<file path="config.mk">
export PLATFORM = asap7
export DESIGN_NAME = adc_serial_reader
export DESIGN_NICKNAME = d
export VERILOG_FILES = /design/src/rtl/adc_serial_pkg.sv /design/src/rtl/clk_ce_div.sv /design/src/rtl/adc_serial_reader.sv
export SDC_FILE = /design/constraint.sdc
export NUM_CORES = 1
export LEC_CHECK = 0
export BUFFER_PORTS_ARGS = -buffer_cell BUFx2_ASAP7_75t_R
export CAP_MARGIN = 15
export CORE_UTILIZATION = 32
export CORNER = TC
export DETAILED_ROUTE_END_ITERATION = 7
export SETUP_SLACK_MARGIN = 50.0
export SYNTH_ARGS = -nofsm -noshare
export SYNTH_HDL_FRONTEND = slang
export SYNTH_SLANG_ARGS = --single-unit
</file>
<file path="constraint.sdc">
# times in ps, capacitances in fF
create_clock -name clk_clk -period 341 [get_ports clk_clk]
set_input_delay 68.2 -clock clk_clk [delete_from_list [all_inputs] [get_ports clk_clk]]
set_output_delay 68.2 -clock clk_clk [all_outputs]
set_load 10 [all_outputs]
</file>
<file path="src/rtl/adc_serial_pkg.sv">
// Shared types and constants for the serial ADC frame reader.
package adc_serial_pkg;

    typedef logic [1:0] state_t;

    localparam state_t IDLE     = 2'd0;
    localparam state_t CS_SETUP = 2'd1;
    localparam state_t SHIFT    = 2'd2;
    localparam state_t CS_HOLD  = 2'd3;

    // Chip-select quiet time after a frame, in SCLK half-periods.
    localparam int HOLD_HALVES = 4;

    // Bits needed for a counter that must reach max_val inclusive.
    function automatic int cnt_width(input int max_val);
        return (max_val < 2) ? 1 : $clog2(max_val + 1);
    endfunction

endpackage

</file>
<file path="src/rtl/clk_ce_div.sv">
// Clock-enable divider: count runs 0..CE_DIV-1 while enabled, ce marks the last count.
module clk_ce_div
    import adc_serial_pkg::*;
#(
    parameter int CE_DIV = 12,
    localparam int CW = cnt_width(CE_DIV - 1)
) (
    input  logic          clk_clk,
    input  logic          reset,
    input  logic          enable,
    input  logic          clear,
    output logic          ce,
    output logic [CW-1:0] count
);

    localparam logic [CW-1:0] LAST = CW'(CE_DIV - 1);

    // Free-running modulo counter; clear wins over enable.
    always_ff @(posedge clk_clk) begin
        if (reset) begin
            count <= '0;
        end else if (clear) begin
            count <= '0;
        end else if (enable) begin
            count <= (count == LAST) ? '0 : count + 1'b1;
        end
    end

    assign ce = enable && !clear && (count == LAST);

endmodule

</file>
<file path="src/rtl/adc_serial_reader.sv">
// Frame reader for a CS-framed, MSB-first serial ADC with leading zeros.
//
// state    | meaning
// ---------+-------------------------------------------------------------
// IDLE     | cs_n high, sclk high, waiting for start
// CS_SETUP | cs_n low, one half-period with sclk still high
// SHIFT    | sclk toggles on each ce; data sampled on the rising toggle
// CS_HOLD  | cs_n high, sclk high for HOLD_HALVES half-periods
module adc_serial_reader
    import adc_serial_pkg::*;
#(
    parameter int CE_DIV     = 12,
    parameter int FRAME_BITS = 16,
    parameter int LEAD_ZEROS = 4,
    parameter int DATA_BITS  = 12
) (
    input  logic                 clk_clk,
    input  logic                 reset,
    input  logic                 start,
    input  logic                 sdata,
    output logic                 cs_n,
    output logic                 sclk,
    output logic [DATA_BITS-1:0] sample,
    output logic                 sample_valid,
    output logic                 frame_err,
    output logic                 busy,
    output logic                 overrun
);

    localparam int DW = cnt_width(CE_DIV - 1);
    localparam int EW = cnt_width(FRAME_BITS);
    localparam int HW = cnt_width(HOLD_HALVES - 1);

    localparam logic [EW-1:0] LAST_EDGE = EW'(FRAME_BITS - 1);

    state_t                state;
    logic [FRAME_BITS-1:0] shift;
    logic [FRAME_BITS-1:0] shift_nxt;
    logic [EW-1:0]         edges;
    logic [HW-1:0]         hold_cnt;
    logic                  ce;
    logic [DW-1:0]         div_count;
    logic                  unused_bits;

    // The divider is held at zero in IDLE so CS_SETUP always starts a full half-period.
    clk_ce_div #(
        .CE_DIV (CE_DIV)
    ) u_div (
        .clk_clk (clk_clk),
        .reset   (reset),
        .enable  (state != IDLE),
        .clear   (state == IDLE),
        .ce      (ce),
        .count   (div_count)
    );

    // The final rising edge's bit must be part of the captured word, so capture
    // from the next-shift value rather than the register.
    assign shift_nxt = {shift[FRAME_BITS-2:0], sdata};
    assign busy      = (state != IDLE);

    // The divider phase and the shift MSB / pad bits are not needed here.
    assign unused_bits = ^{div_count, shift[FRAME_BITS-1], shift_nxt};

    // Frame sequencing, shift capture and sticky overrun.
    always_ff @(posedge clk_clk) begin
        if (reset) begin
            state        <= IDLE;
            cs_n         <= 1'b1;
            sclk         <= 1'b1;
            shift        <= '0;
            edges        <= '0;
            hold_cnt     <= '0;
            sample       <= '0;
            sample_valid <= 1'b0;
            frame_err    <= 1'b0;
            overrun      <= 1'b0;
        end else begin
            sample_valid <= 1'b0;
            if (start && (state != IDLE)) begin
                overrun <= 1'b1;
            end
            case (state)
                IDLE: begin
                    cs_n <= 1'b1;
                    sclk <= 1'b1;
                    if (start) begin
                        state <= CS_SETUP;
                        cs_n  <= 1'b0;
                        edges <= '0;
                    end
                end
                CS_SETUP: begin
                    if (ce) begin
                        state <= SHIFT;
                    end
                end
                SHIFT: begin
                    if (ce) begin
                        sclk <= ~sclk;
                        if (!sclk) begin
                            shift <= shift_nxt;
                            edges <= edges + 1'b1;
                            if (edges == LAST_EDGE) begin
                                state        <= CS_HOLD;
                                cs_n         <= 1'b1;
                                sample       <= shift_nxt[FRAME_BITS-1-LEAD_ZEROS -: DATA_BITS];
                                sample_valid <= 1'b1;
                                frame_err    <= |shift_nxt[FRAME_BITS-1 -: LEAD_ZEROS];
                                hold_cnt     <= HW'(HOLD_HALVES - 1);
                            end
                        end
                    end
                end
                CS_HOLD: begin
                    if (ce) begin
                        if (hold_cnt == '0) begin
                            state <= IDLE;
                        end else begin
                            hold_cnt <= hold_cnt - 1'b1;
                        end
                    end
                end
                default: begin
                    state <= IDLE;
                    cs_n  <= 1'b1;
                    sclk  <= 1'b1;
                end
            endcase
        end
    end

endmodule

</file>
==> results_dict.tcl, run 1 <==
set metrics [dict create \
    critPathSlowestCell "DFFHQNx1" \
    dpl_cell_area_um2 34.3 \
    rows 36 \
    power_leakage_uw 0.0299 \
    core-area_um2 95.5 \
    utilization 0.373 \
    cp_cell_sequence "OR2x6 > OR5x1 > OR3x2 > AOI211x1" \
    worst-r2r-setup-slack_ps 59 \
    first_global_vias 1878 \
    ys_seq_elements 45 \
    tightest_slew_ps 99.7 \
    postSynthCellCount 222 \
    cp-start-kind "flip-flop" \
    r2r-start "u_div.count[0]" \
    worstPathRequired_ps 382 \
    powerDensity_nw_per_um2 8000 \
    slowest_delay_ps 73 \
    area_growth_pct 13.8 \
    endpoint_kind "flip-flop" \
    power.total_uw 285 \
    yosysTopAreaCell "DFFHQNx1" \
    grt.overflow.total 0 \
    final_common_cell "DFFHQNx1" \
    vias 2031 \
    cts_buffer_depth 2 \
    cts.sinks 45 \
    avgSynthCellArea_um2 0.141 \
    fin_crit_ps 282 \
    cts_tree "done" \
    clk_pin_slew_worst_paths_ps 43 \
    finalCritPeriodShare 0.826 \
    min-delay-start "reset" \
    worstHoldPathCells 2 \
    synth_area_leaders "DFFHQNx1 (42%), AOI211x1 (16%), AND3x1 (7.0%)" \
    arrival_ps 323 \
    cts_hold_buf 0 \
    yosysWarnings 1 \
    io_buffer_count 21 \
    intPower_uw 219 \
    dp_hpwl_um 363 \
    fmax_ghz 3.55 \
    report.final.slew_viol_count 0 \
    drtIter0Drc 61 \
    pwr-share-seq 0.549 \
    min_path_type "in -> reg" \
    wl_um 524 \
    post-place-ws_ps 61.3 \
    status "completed" \
    n_fill_cell 435 \
    r2r_end "sample[0]" \
    die_h_um 11.9 \
    stdcell_area_um2 35.6 \
    path_buf_inv 0 \
    crit_fanout 13 \
    design.die.area_um2 141 \
    pwr-share-clk 0.398 \
    drcViolationCount 0 \
    slew_headroom 0.688 \
    power.switching_uw 66.0 \
    cts-htree-levels 2 \
    synth_cell_types 30 \
    cp_top_family "simple AND/OR/NAND/NOR gates" \
    die_w_um 11.9 \
    drv_cap 0 \
    synth_top_area_frac 0.419 \
    via_per_inst 6.43 \
    clock-skew-final_ps 6.86 \
    final_cell_mix "DFFHQNx1 (44), INVx1 (29), AOI211x1 (29), BUFx2 (26), AND3x1 (25)" \
    holdPathEnd "hold_cnt[1]" \
    clkLatencyLatePin_ps 58 \
    gp_congestion 0.501 \
    n_antenna_cell 0 \
    final_layout_size_suffix_gt1_frac 0.262 \
    postRouteAntennaNets 0 \
    combPwrFrac 0.053 \
    setup_violations 0 \
    drtPass1Iterations 3 \
    setup_tns_ps 0 \
    yosys_most_used_dff "DFFHQNx1" \
    start_util 0.328 \
    io_pins 22 \
    switching_share 0.232 \
    nets 247 \
    cts_inserted_buffers 5 \
    path_class "reg -> reg" \
    grt_max_degree 28 \
    syn-cell-area_um2 31.3 \
    hold_viol 0 \
    wl_per_cell_um 1.66 \
    seq_area_frac_synth 0.419 \
    rsz0062_at_grt "no" \
    synth_nets 226 \
    rr_worst_depth 4 \
    root_buffer "BUFx2" \
    setup_ws_ps 59.2 \
    async_reset_ff_frac 0 \
    grt_pass1_wl_um 877 \
    cp_num_cells 4 \
    track_usage 0.0471 \
    ir_drop_uv 2600 \
]
==> worst register-to-register path, stage by stage (launching register included) <==
cell,delay (ps)
DFFHQNx1,73
OR2x6,38
OR5x1,65
OR3x2,67
AOI211x1,24
==> power groups by stage <==
stage / Clock (uW) / Combinational (uW) / Sequential (uW)
final: 113 / 15.0 / 157
after global routing: 120 / 15.6 / 157
after CTS: 116 / 14.8 / 157
after detailed placement: 0 / 14.0 / 164
after global placement: 0 / 14.1 / 164
after floorplan: 0 / 12.8 / 163
==> kinds of logic (layout without fill, tap and decap cells) <==
logic type	after synthesis	in the layout	share of synthesized area
AND/OR/NAND/NOR	73	73	0.220
AO/OA/AOI/OAI	55	55	0.265
buffers and inverters	47	69	0.0852
flip-flops	45	45	0.419
XOR/XNOR	2	2	0.0102
==> metrics by stage <==
step,std cells,hold slack (ps)
final,316,32.4
after floorplan,222,55.6
after global placement,306,57.6
after detailed placement,306,58.0
after global routing,316,30.7
after CTS,315,30.7
==> routing by layer <==
metal	global-route usage	vias up	wire, um
M6	0	0	0
M3	0.0867	67	245
M5	0.0123	0	10
M4	0.0171	10	39
M1	-	844	-
M2	0.115	1110	229
M7	0	-	0
==> worst max-delay path by stage <==
stage	start	to	slack, ps
2_1_floorplan	sclk	frame_err	72
3_3_place_gp	state[0]	sample[10]	65
3_5_place_dp	state[0]	sample[9]	61
4_1_cts	u_div.count[0]	sample[3]	57
5_1_grt	u_div.count[0]	sample[2]	50
6_report	u_div.count[0]	sample[0]	59
==> what timing repair did <==
item                                    in CTS  in global routing
hold endpoints to repair                     0                  0
setup buffers                                1                  1
gates resized for setup                      2                  0
endpoints found under the setup margin       1                 13
==> state kept, by name, summed over array words and instances, names as in the netlist <==
| signal | flops |
|---|---|
| frame_err | 1 |
| state | 2 |
| hold_cnt | 2 |
| cs_n | 1 |
| sample | 12 |
| u_div.count | 4 |
| sample_valid | 1 |
| edges | 5 |
| overrun | 1 |
| shift | 15 |
| sclk | 1 |
==> cells in the mapped netlist (5+ instances only) <==
master,number
INVx1,29
AND4x1,16
AND3x1,25
BUFx2,14
DFFHQNx1,45
NOR2x1,5
AO21x1,11
AND2x2,7
AOI211x1,29
NAND2x1,6
==> cell type report <==
type                            instances  area, um2  area share
Tap cell                               72       2.10      0.0589
Clock buffer                            7       1.01      0.0282
Multi-Input combinational cell        130       15.6       0.437
Sequential cell                        45       13.1       0.369
Clock inverter                          1      0.117     0.00327
Inverter                               31       1.39      0.0389
Timing Repair Buffer                   30       2.32      0.0651
Note: power is estimated with default switching activity, not from simulation.
==> run 2: changes to the inputs <==
==> constraint.sdc (replaced) <==
# times in ps, capacitances in fF
create_clock -name clk_clk -period 290 [get_ports clk_clk]
set_input_delay 58 -clock clk_clk [delete_from_list [all_inputs] [get_ports clk_clk]]
set_output_delay 58 -clock clk_clk [all_outputs]
set_load 10 [all_outputs]
==> results_dict.tcl, run 2 (synthesis results as in run 1) <==
set metrics [dict create \
    status "completed" \
    clock-skew-final_ps 5.95 \
    cts_buffer_depth 2 \
    cp_top_family "simple AND/OR/NAND/NOR gates" \
    cts_hold_buf 0 \
    design.die.area_um2 141 \
    setup_tns_ps 0 \
    first_global_vias 1975 \
    cts_inserted_buffers 5 \
    drtPass1Iterations 3 \
    cts-htree-levels 2 \
    io_pins 22 \
    critPathSlowestCell "DFFHQNx1" \
    rsz0062_at_grt "yes" \
    grt_pass1_wl_um 922 \
    crit_fanout 4 \
    core-area_um2 95.5 \
    area_growth_pct 20.4 \
    cp_cell_sequence "OR2x6 > OR5x1 > BUFx3 > OA211x2 > OR4x1" \
    cts_tree "done" \
    tightest_slew_ps 92.7 \
    drtIter0Drc 69 \
    final_layout_size_suffix_gt1_frac 0.313 \
    multi_input_area_um2 15.7 \
    die_h_um 11.9 \
    vias 2168 \
    post-place-ws_ps 36.8 \
    hold_viol 0 \
    gp_congestion 0.507 \
    n_antenna_cell 0 \
    worstPathRequired_ps 352 \
    final_common_cell "DFFHQNx1" \
    wl_per_cell_um 1.70 \
    cts.sinks 45 \
    clkLatencyLatePin_ps 57 \
    arrival_ps 312 \
    n_fill_cell 472 \
    min_path_type "in -> reg" \
    wl_um 568 \
    path_class "reg -> reg" \
    cp-start-kind "flip-flop" \
    fmax_ghz 4.00 \
    drcViolationCount 0 \
    clk_pin_slew_worst_paths_ps 46 \
    rows 36 \
    largest_reg_flops 15 \
    root_buffer "BUFx2" \
    seqCellArea_um2 13.1 \
    io_buffer_count 21 \
    die_w_um 11.9 \
    fin_crit_ps 250 \
    powerDensity_nw_per_um2 9030 \
    ir_drop_uv 2980 \
    drv_cap 0 \
    final_cell_mix "DFFHQNx1 (45), INVx1 (29), AOI211x1 (29), AND3x1 (25), BUFx2 (24)" \
    setup_ws_ps 40.0 \
    track_usage 0.0494 \
    grt.overflow.total 0 \
    slowest_delay_ps 73 \
    path_buf_inv 1 \
    largestRegisters "shift (15), sample (12), edges (5)" \
    grt_max_degree 28 \
    setup_violations 0 \
    nets 265 \
    via_per_inst 6.49 \
    dp_hpwl_um 360 \
    finalCritPeriodShare 0.862 \
    power_leakage_uw 0.0344 \
    slew_headroom 0.710 \
    endpoint_kind "flip-flop" \
    start_util 0.328 \
    postRouteAntennaNets 0 \
    regMostFlops "shift" \
    report.final.slew_viol_count 0 \
]
## run 2: cell types whose count changed in the layout (fill, tap and decap cells not counted), moves of 2 or more
cell,before,now
BUFx3,9,20
INVx2,2,0
BUFx6f,0,6
BUFx2,26,24
BUFx4f,0,2
## run 2: cell type report
class | instances | area share
inverters | 31 | 0.0379
clock buffers | 7 | 0.0267
clock inverters | 1 | 0.00309
repair buffers | 47 | 0.113
multi-input cells | 131 | 0.416
well taps | 72 | 0.0557
flip-flops and latches | 45 | 0.348
## run 2: per-layer routing
metal,GRT usage,share of wire,up-vias,wire length (um)
M3,0.0943,0.48,85,274
M7,0,0,-,0
M5,0.00809,0.014,0,8
M6,0,0,0,0
M4,0.0174,0.077,8,44
M2,0.122,0.43,1193,242
M1,-,-,882,-
## run 2: power breakdown
group | internal, uW | leakage, uW | switching (uW)
logic | 8.75 | 0.0230 | 13.1
clock network | 68.7 | 0.00152 | 66.2
registers | 183 | 0.00986 | 0.786
total | 260 | 0.0344 | 80.1
## run 2: worst paths after layout
path,startpoint,endpoint,slack [ps],depth (start not counted)
hold reg to reg,sample[4],sample[4],57,1
hold / removal,reset,sample[1],26,2
setup / recovery,u_div.count[0],cs_n,40,5
setup reg to reg,u_div.count[0],cs_n,40,5
## run 2: timing repair
action,4_1_cts,5_1_grt
setup buffers,10,7
pin swaps,10,10
cloned,1,0
setup endpoints to repair,32,35
resized for setup,9,8
## run 2: per-stage QoR
stage | area (um2) | hold slack [ps] | utilization | instances | power (uW)
after floorplan | 31.4 | 55.6 | - | 222 | 207
after global routing | 37.7 | 25.1 | 0.395 | 334 | 347
after global placement | 34.6 | 58.1 | 0.362 | 308 | 210
after detailed placement | 34.6 | 58.0 | 0.362 | 308 | 210
final | 37.7 | 26.4 | 0.395 | 334 | 341
after CTS | 36.9 | 25.4 | 0.386 | 327 | 340
==> run 3: changes to the inputs <==
--- a/config.mk
+++ b/config.mk
@@ -11,6 +11,7 @@
 export CORNER = TC
 export DETAILED_ROUTE_END_ITERATION = 7
 export SETUP_SLACK_MARGIN = 50.0
+export SLEW_MARGIN = 20
 export SYNTH_ARGS = -nofsm -noshare
 export SYNTH_HDL_FRONTEND = slang
 export SYNTH_SLANG_ARGS = --single-unit
==> constraint.sdc (replaced) <==
# times in ps, capacitances in fF
create_clock -name clk_clk -period 220 [get_ports clk_clk]
set_input_delay 44 -clock clk_clk [delete_from_list [all_inputs] [get_ports clk_clk]]
set_output_delay 44 -clock clk_clk [all_outputs]
set_load 10 [all_outputs]
==> results_dict.tcl, run 3 (synthesis results as in run 1) <==
set metrics [dict create \
    gp_congestion 0.514 \
    fmax_ghz 4.15 \
    postRouteAntennaNets 0 \
    drv_cap 0 \
    clkLatencyLatePin_ps 59 \
    cts_buffer_depth 2 \
    wl_m2_um 257 \
    regMostFlops "shift" \
    drcViolationCount 0 \
    slew_headroom 0.727 \
    core-area_um2 95.5 \
    die_w_um 11.9 \
    via_per_inst 6.26 \
    status "complete, but fails checks" \
    finalCritPeriodShare 1.09 \
    seqCellArea_um2 13.1 \
    final_layout_size_suffix_gt1_frac 0.431 \
    powerDensity_nw_per_um2 10400 \
    cp-start-kind "flip-flop" \
    grt.overflow.total 0 \
    setup_violations 40 \
    first_global_vias 2226 \
    post-place-ws_ps -16.4 \
    rows 36 \
    final_common_cell "BUFx3" \
    arrival_ps 197 \
    nets 307 \
    grt_max_degree 28 \
    power.total_uw 457 \
    design.die.area_um2 141 \
    cts.sinks 45 \
    wl_um 635 \
    grt_pass1_wl_um 1040 \
    largestRegisters "shift (15), sample (12), edges (5)" \
    worstPathRequired_ps 176 \
    multi_input_area_um2 16.2 \
    cts_tree "done" \
    crit_start "state[1]" \
    setup_ws_ps -20.8 \
    tightest_slew_ps 87.2 \
    power_leakage_uw 0.0509 \
    rsz0062_at_grt "yes" \
    start_util 0.328 \
    root_buffer "BUFx2" \
    largest_reg_flops 15 \
    wl_m3_um 321 \
    hold_viol 0 \
    final_cell_mix "BUFx3 (50), DFFHQNx1 (45), BUFx6f (34), AOI211x1 (29), INVx1 (25)" \
    cts-htree-levels 2 \
    r2r-start "u_div.count[0]" \
    dp_hpwl_um 388 \
    utilization 0.461 \
    io_buffer_count 21 \
    stdcell_area_um2 44.0 \
    report.final.slew_viol_count 0 \
    track_usage 0.0574 \
    violations "setup timing" \
    area_growth_pct 40.7 \
    n_antenna_cell 0 \
    die_h_um 11.9 \
    path_class "reg -> out" \
    dp_cells 330 \
    io_pins 22 \
    vias 2352 \
    min_path_type "in -> reg" \
    cts_hold_buf 0 \
    final_cell_count_no_fill 376 \
    cts_inserted_buffers 5 \
    endpoint_kind "output port" \
    clock-skew-final_ps 6.80 \
    m4_length_um 42 \
    min-delay-start "sdata" \
    n_fill_cell 452 \
    crit_fanout 2 \
    wl_per_cell_um 1.69 \
    clk_pin_slew_worst_paths_ps 49 \
    dpl_cell_area_um2 37.1 \
    fin_crit_ps 241 \
    drtIter0Drc 131 \
    ir_drop_uv 4160 \
    drtPass1Iterations 3 \
]
run 3: changes by cell type in the layout (fill, tap and decap cells not counted), sizes merged:
| cell | before | now |
|---|---|---|
| BUF | 54 | 96 |
run 3: stage by stage:
stage | setup TNS (ps) | hold WS [ps]
6_report | -601 | 10.6
5_1_grt | -901 | 9.98
4_1_cts | -620 | 11.1
3_5_place_dp | -470 | 58.0
3_3_place_gp | -449 | 58.3
2_1_floorplan | -736 | 55.6
run 3: where the power goes:
group,total [uW],internal [uW],switching (uW)
logic,34.7,16.0,18.7
clock network,180,90.5,89.5
registers,242,241,1.05
run 3: layout make-up:
type / instances / share of cell area
Inverter: 31 / 0.0331
Clock inverter: 1 / 0.00265
Tap cell: 72 / 0.0477
Clock buffer: 7 / 0.0228
Multi-Input combinational cell: 131 / 0.367
Timing Repair Buffer: 89 / 0.229
Sequential cell: 45 / 0.298
run 3: what timing repair did:
| item | CTS | global route |
|---|---|---|
| pin swaps | 18 | 14 |
| cloned | 3 | 0 |
| setup buffers | 21 | 14 |
| setup endpoints to repair | 61 | 63 |
| resized for setup | 73 | 10 |
run 3: worst paths after layout:
check / end / slack (ps) / depth (start not counted)
worst max-delay path: busy / -21 / 4
worst min-delay path: shift[0] / 11 / 2
worst max register to register: edges[0] / -21 / 6
worst min register to register: shift[14] / 58 / 1
run 3: critical path, cell delays in order, from the launching register on:
cell      delay (ps)
DFFHQNx1          62
BUFx6f            22
BUFx6f            17
NAND2x2           11
BUFx6f            24
run 3: routing by layer:
metal / up-vias / global-route usage / part of all wire
M3: 97 / 0.114 / 0.51
M2: 1276 / 0.135 / 0.40
M5: 0 / 0.0144 / 0.022
M7: - / 0 / 0
M4: 13 / 0.0165 / 0.066
M6: 0 / 0 / 0
M1: 966 / - / -
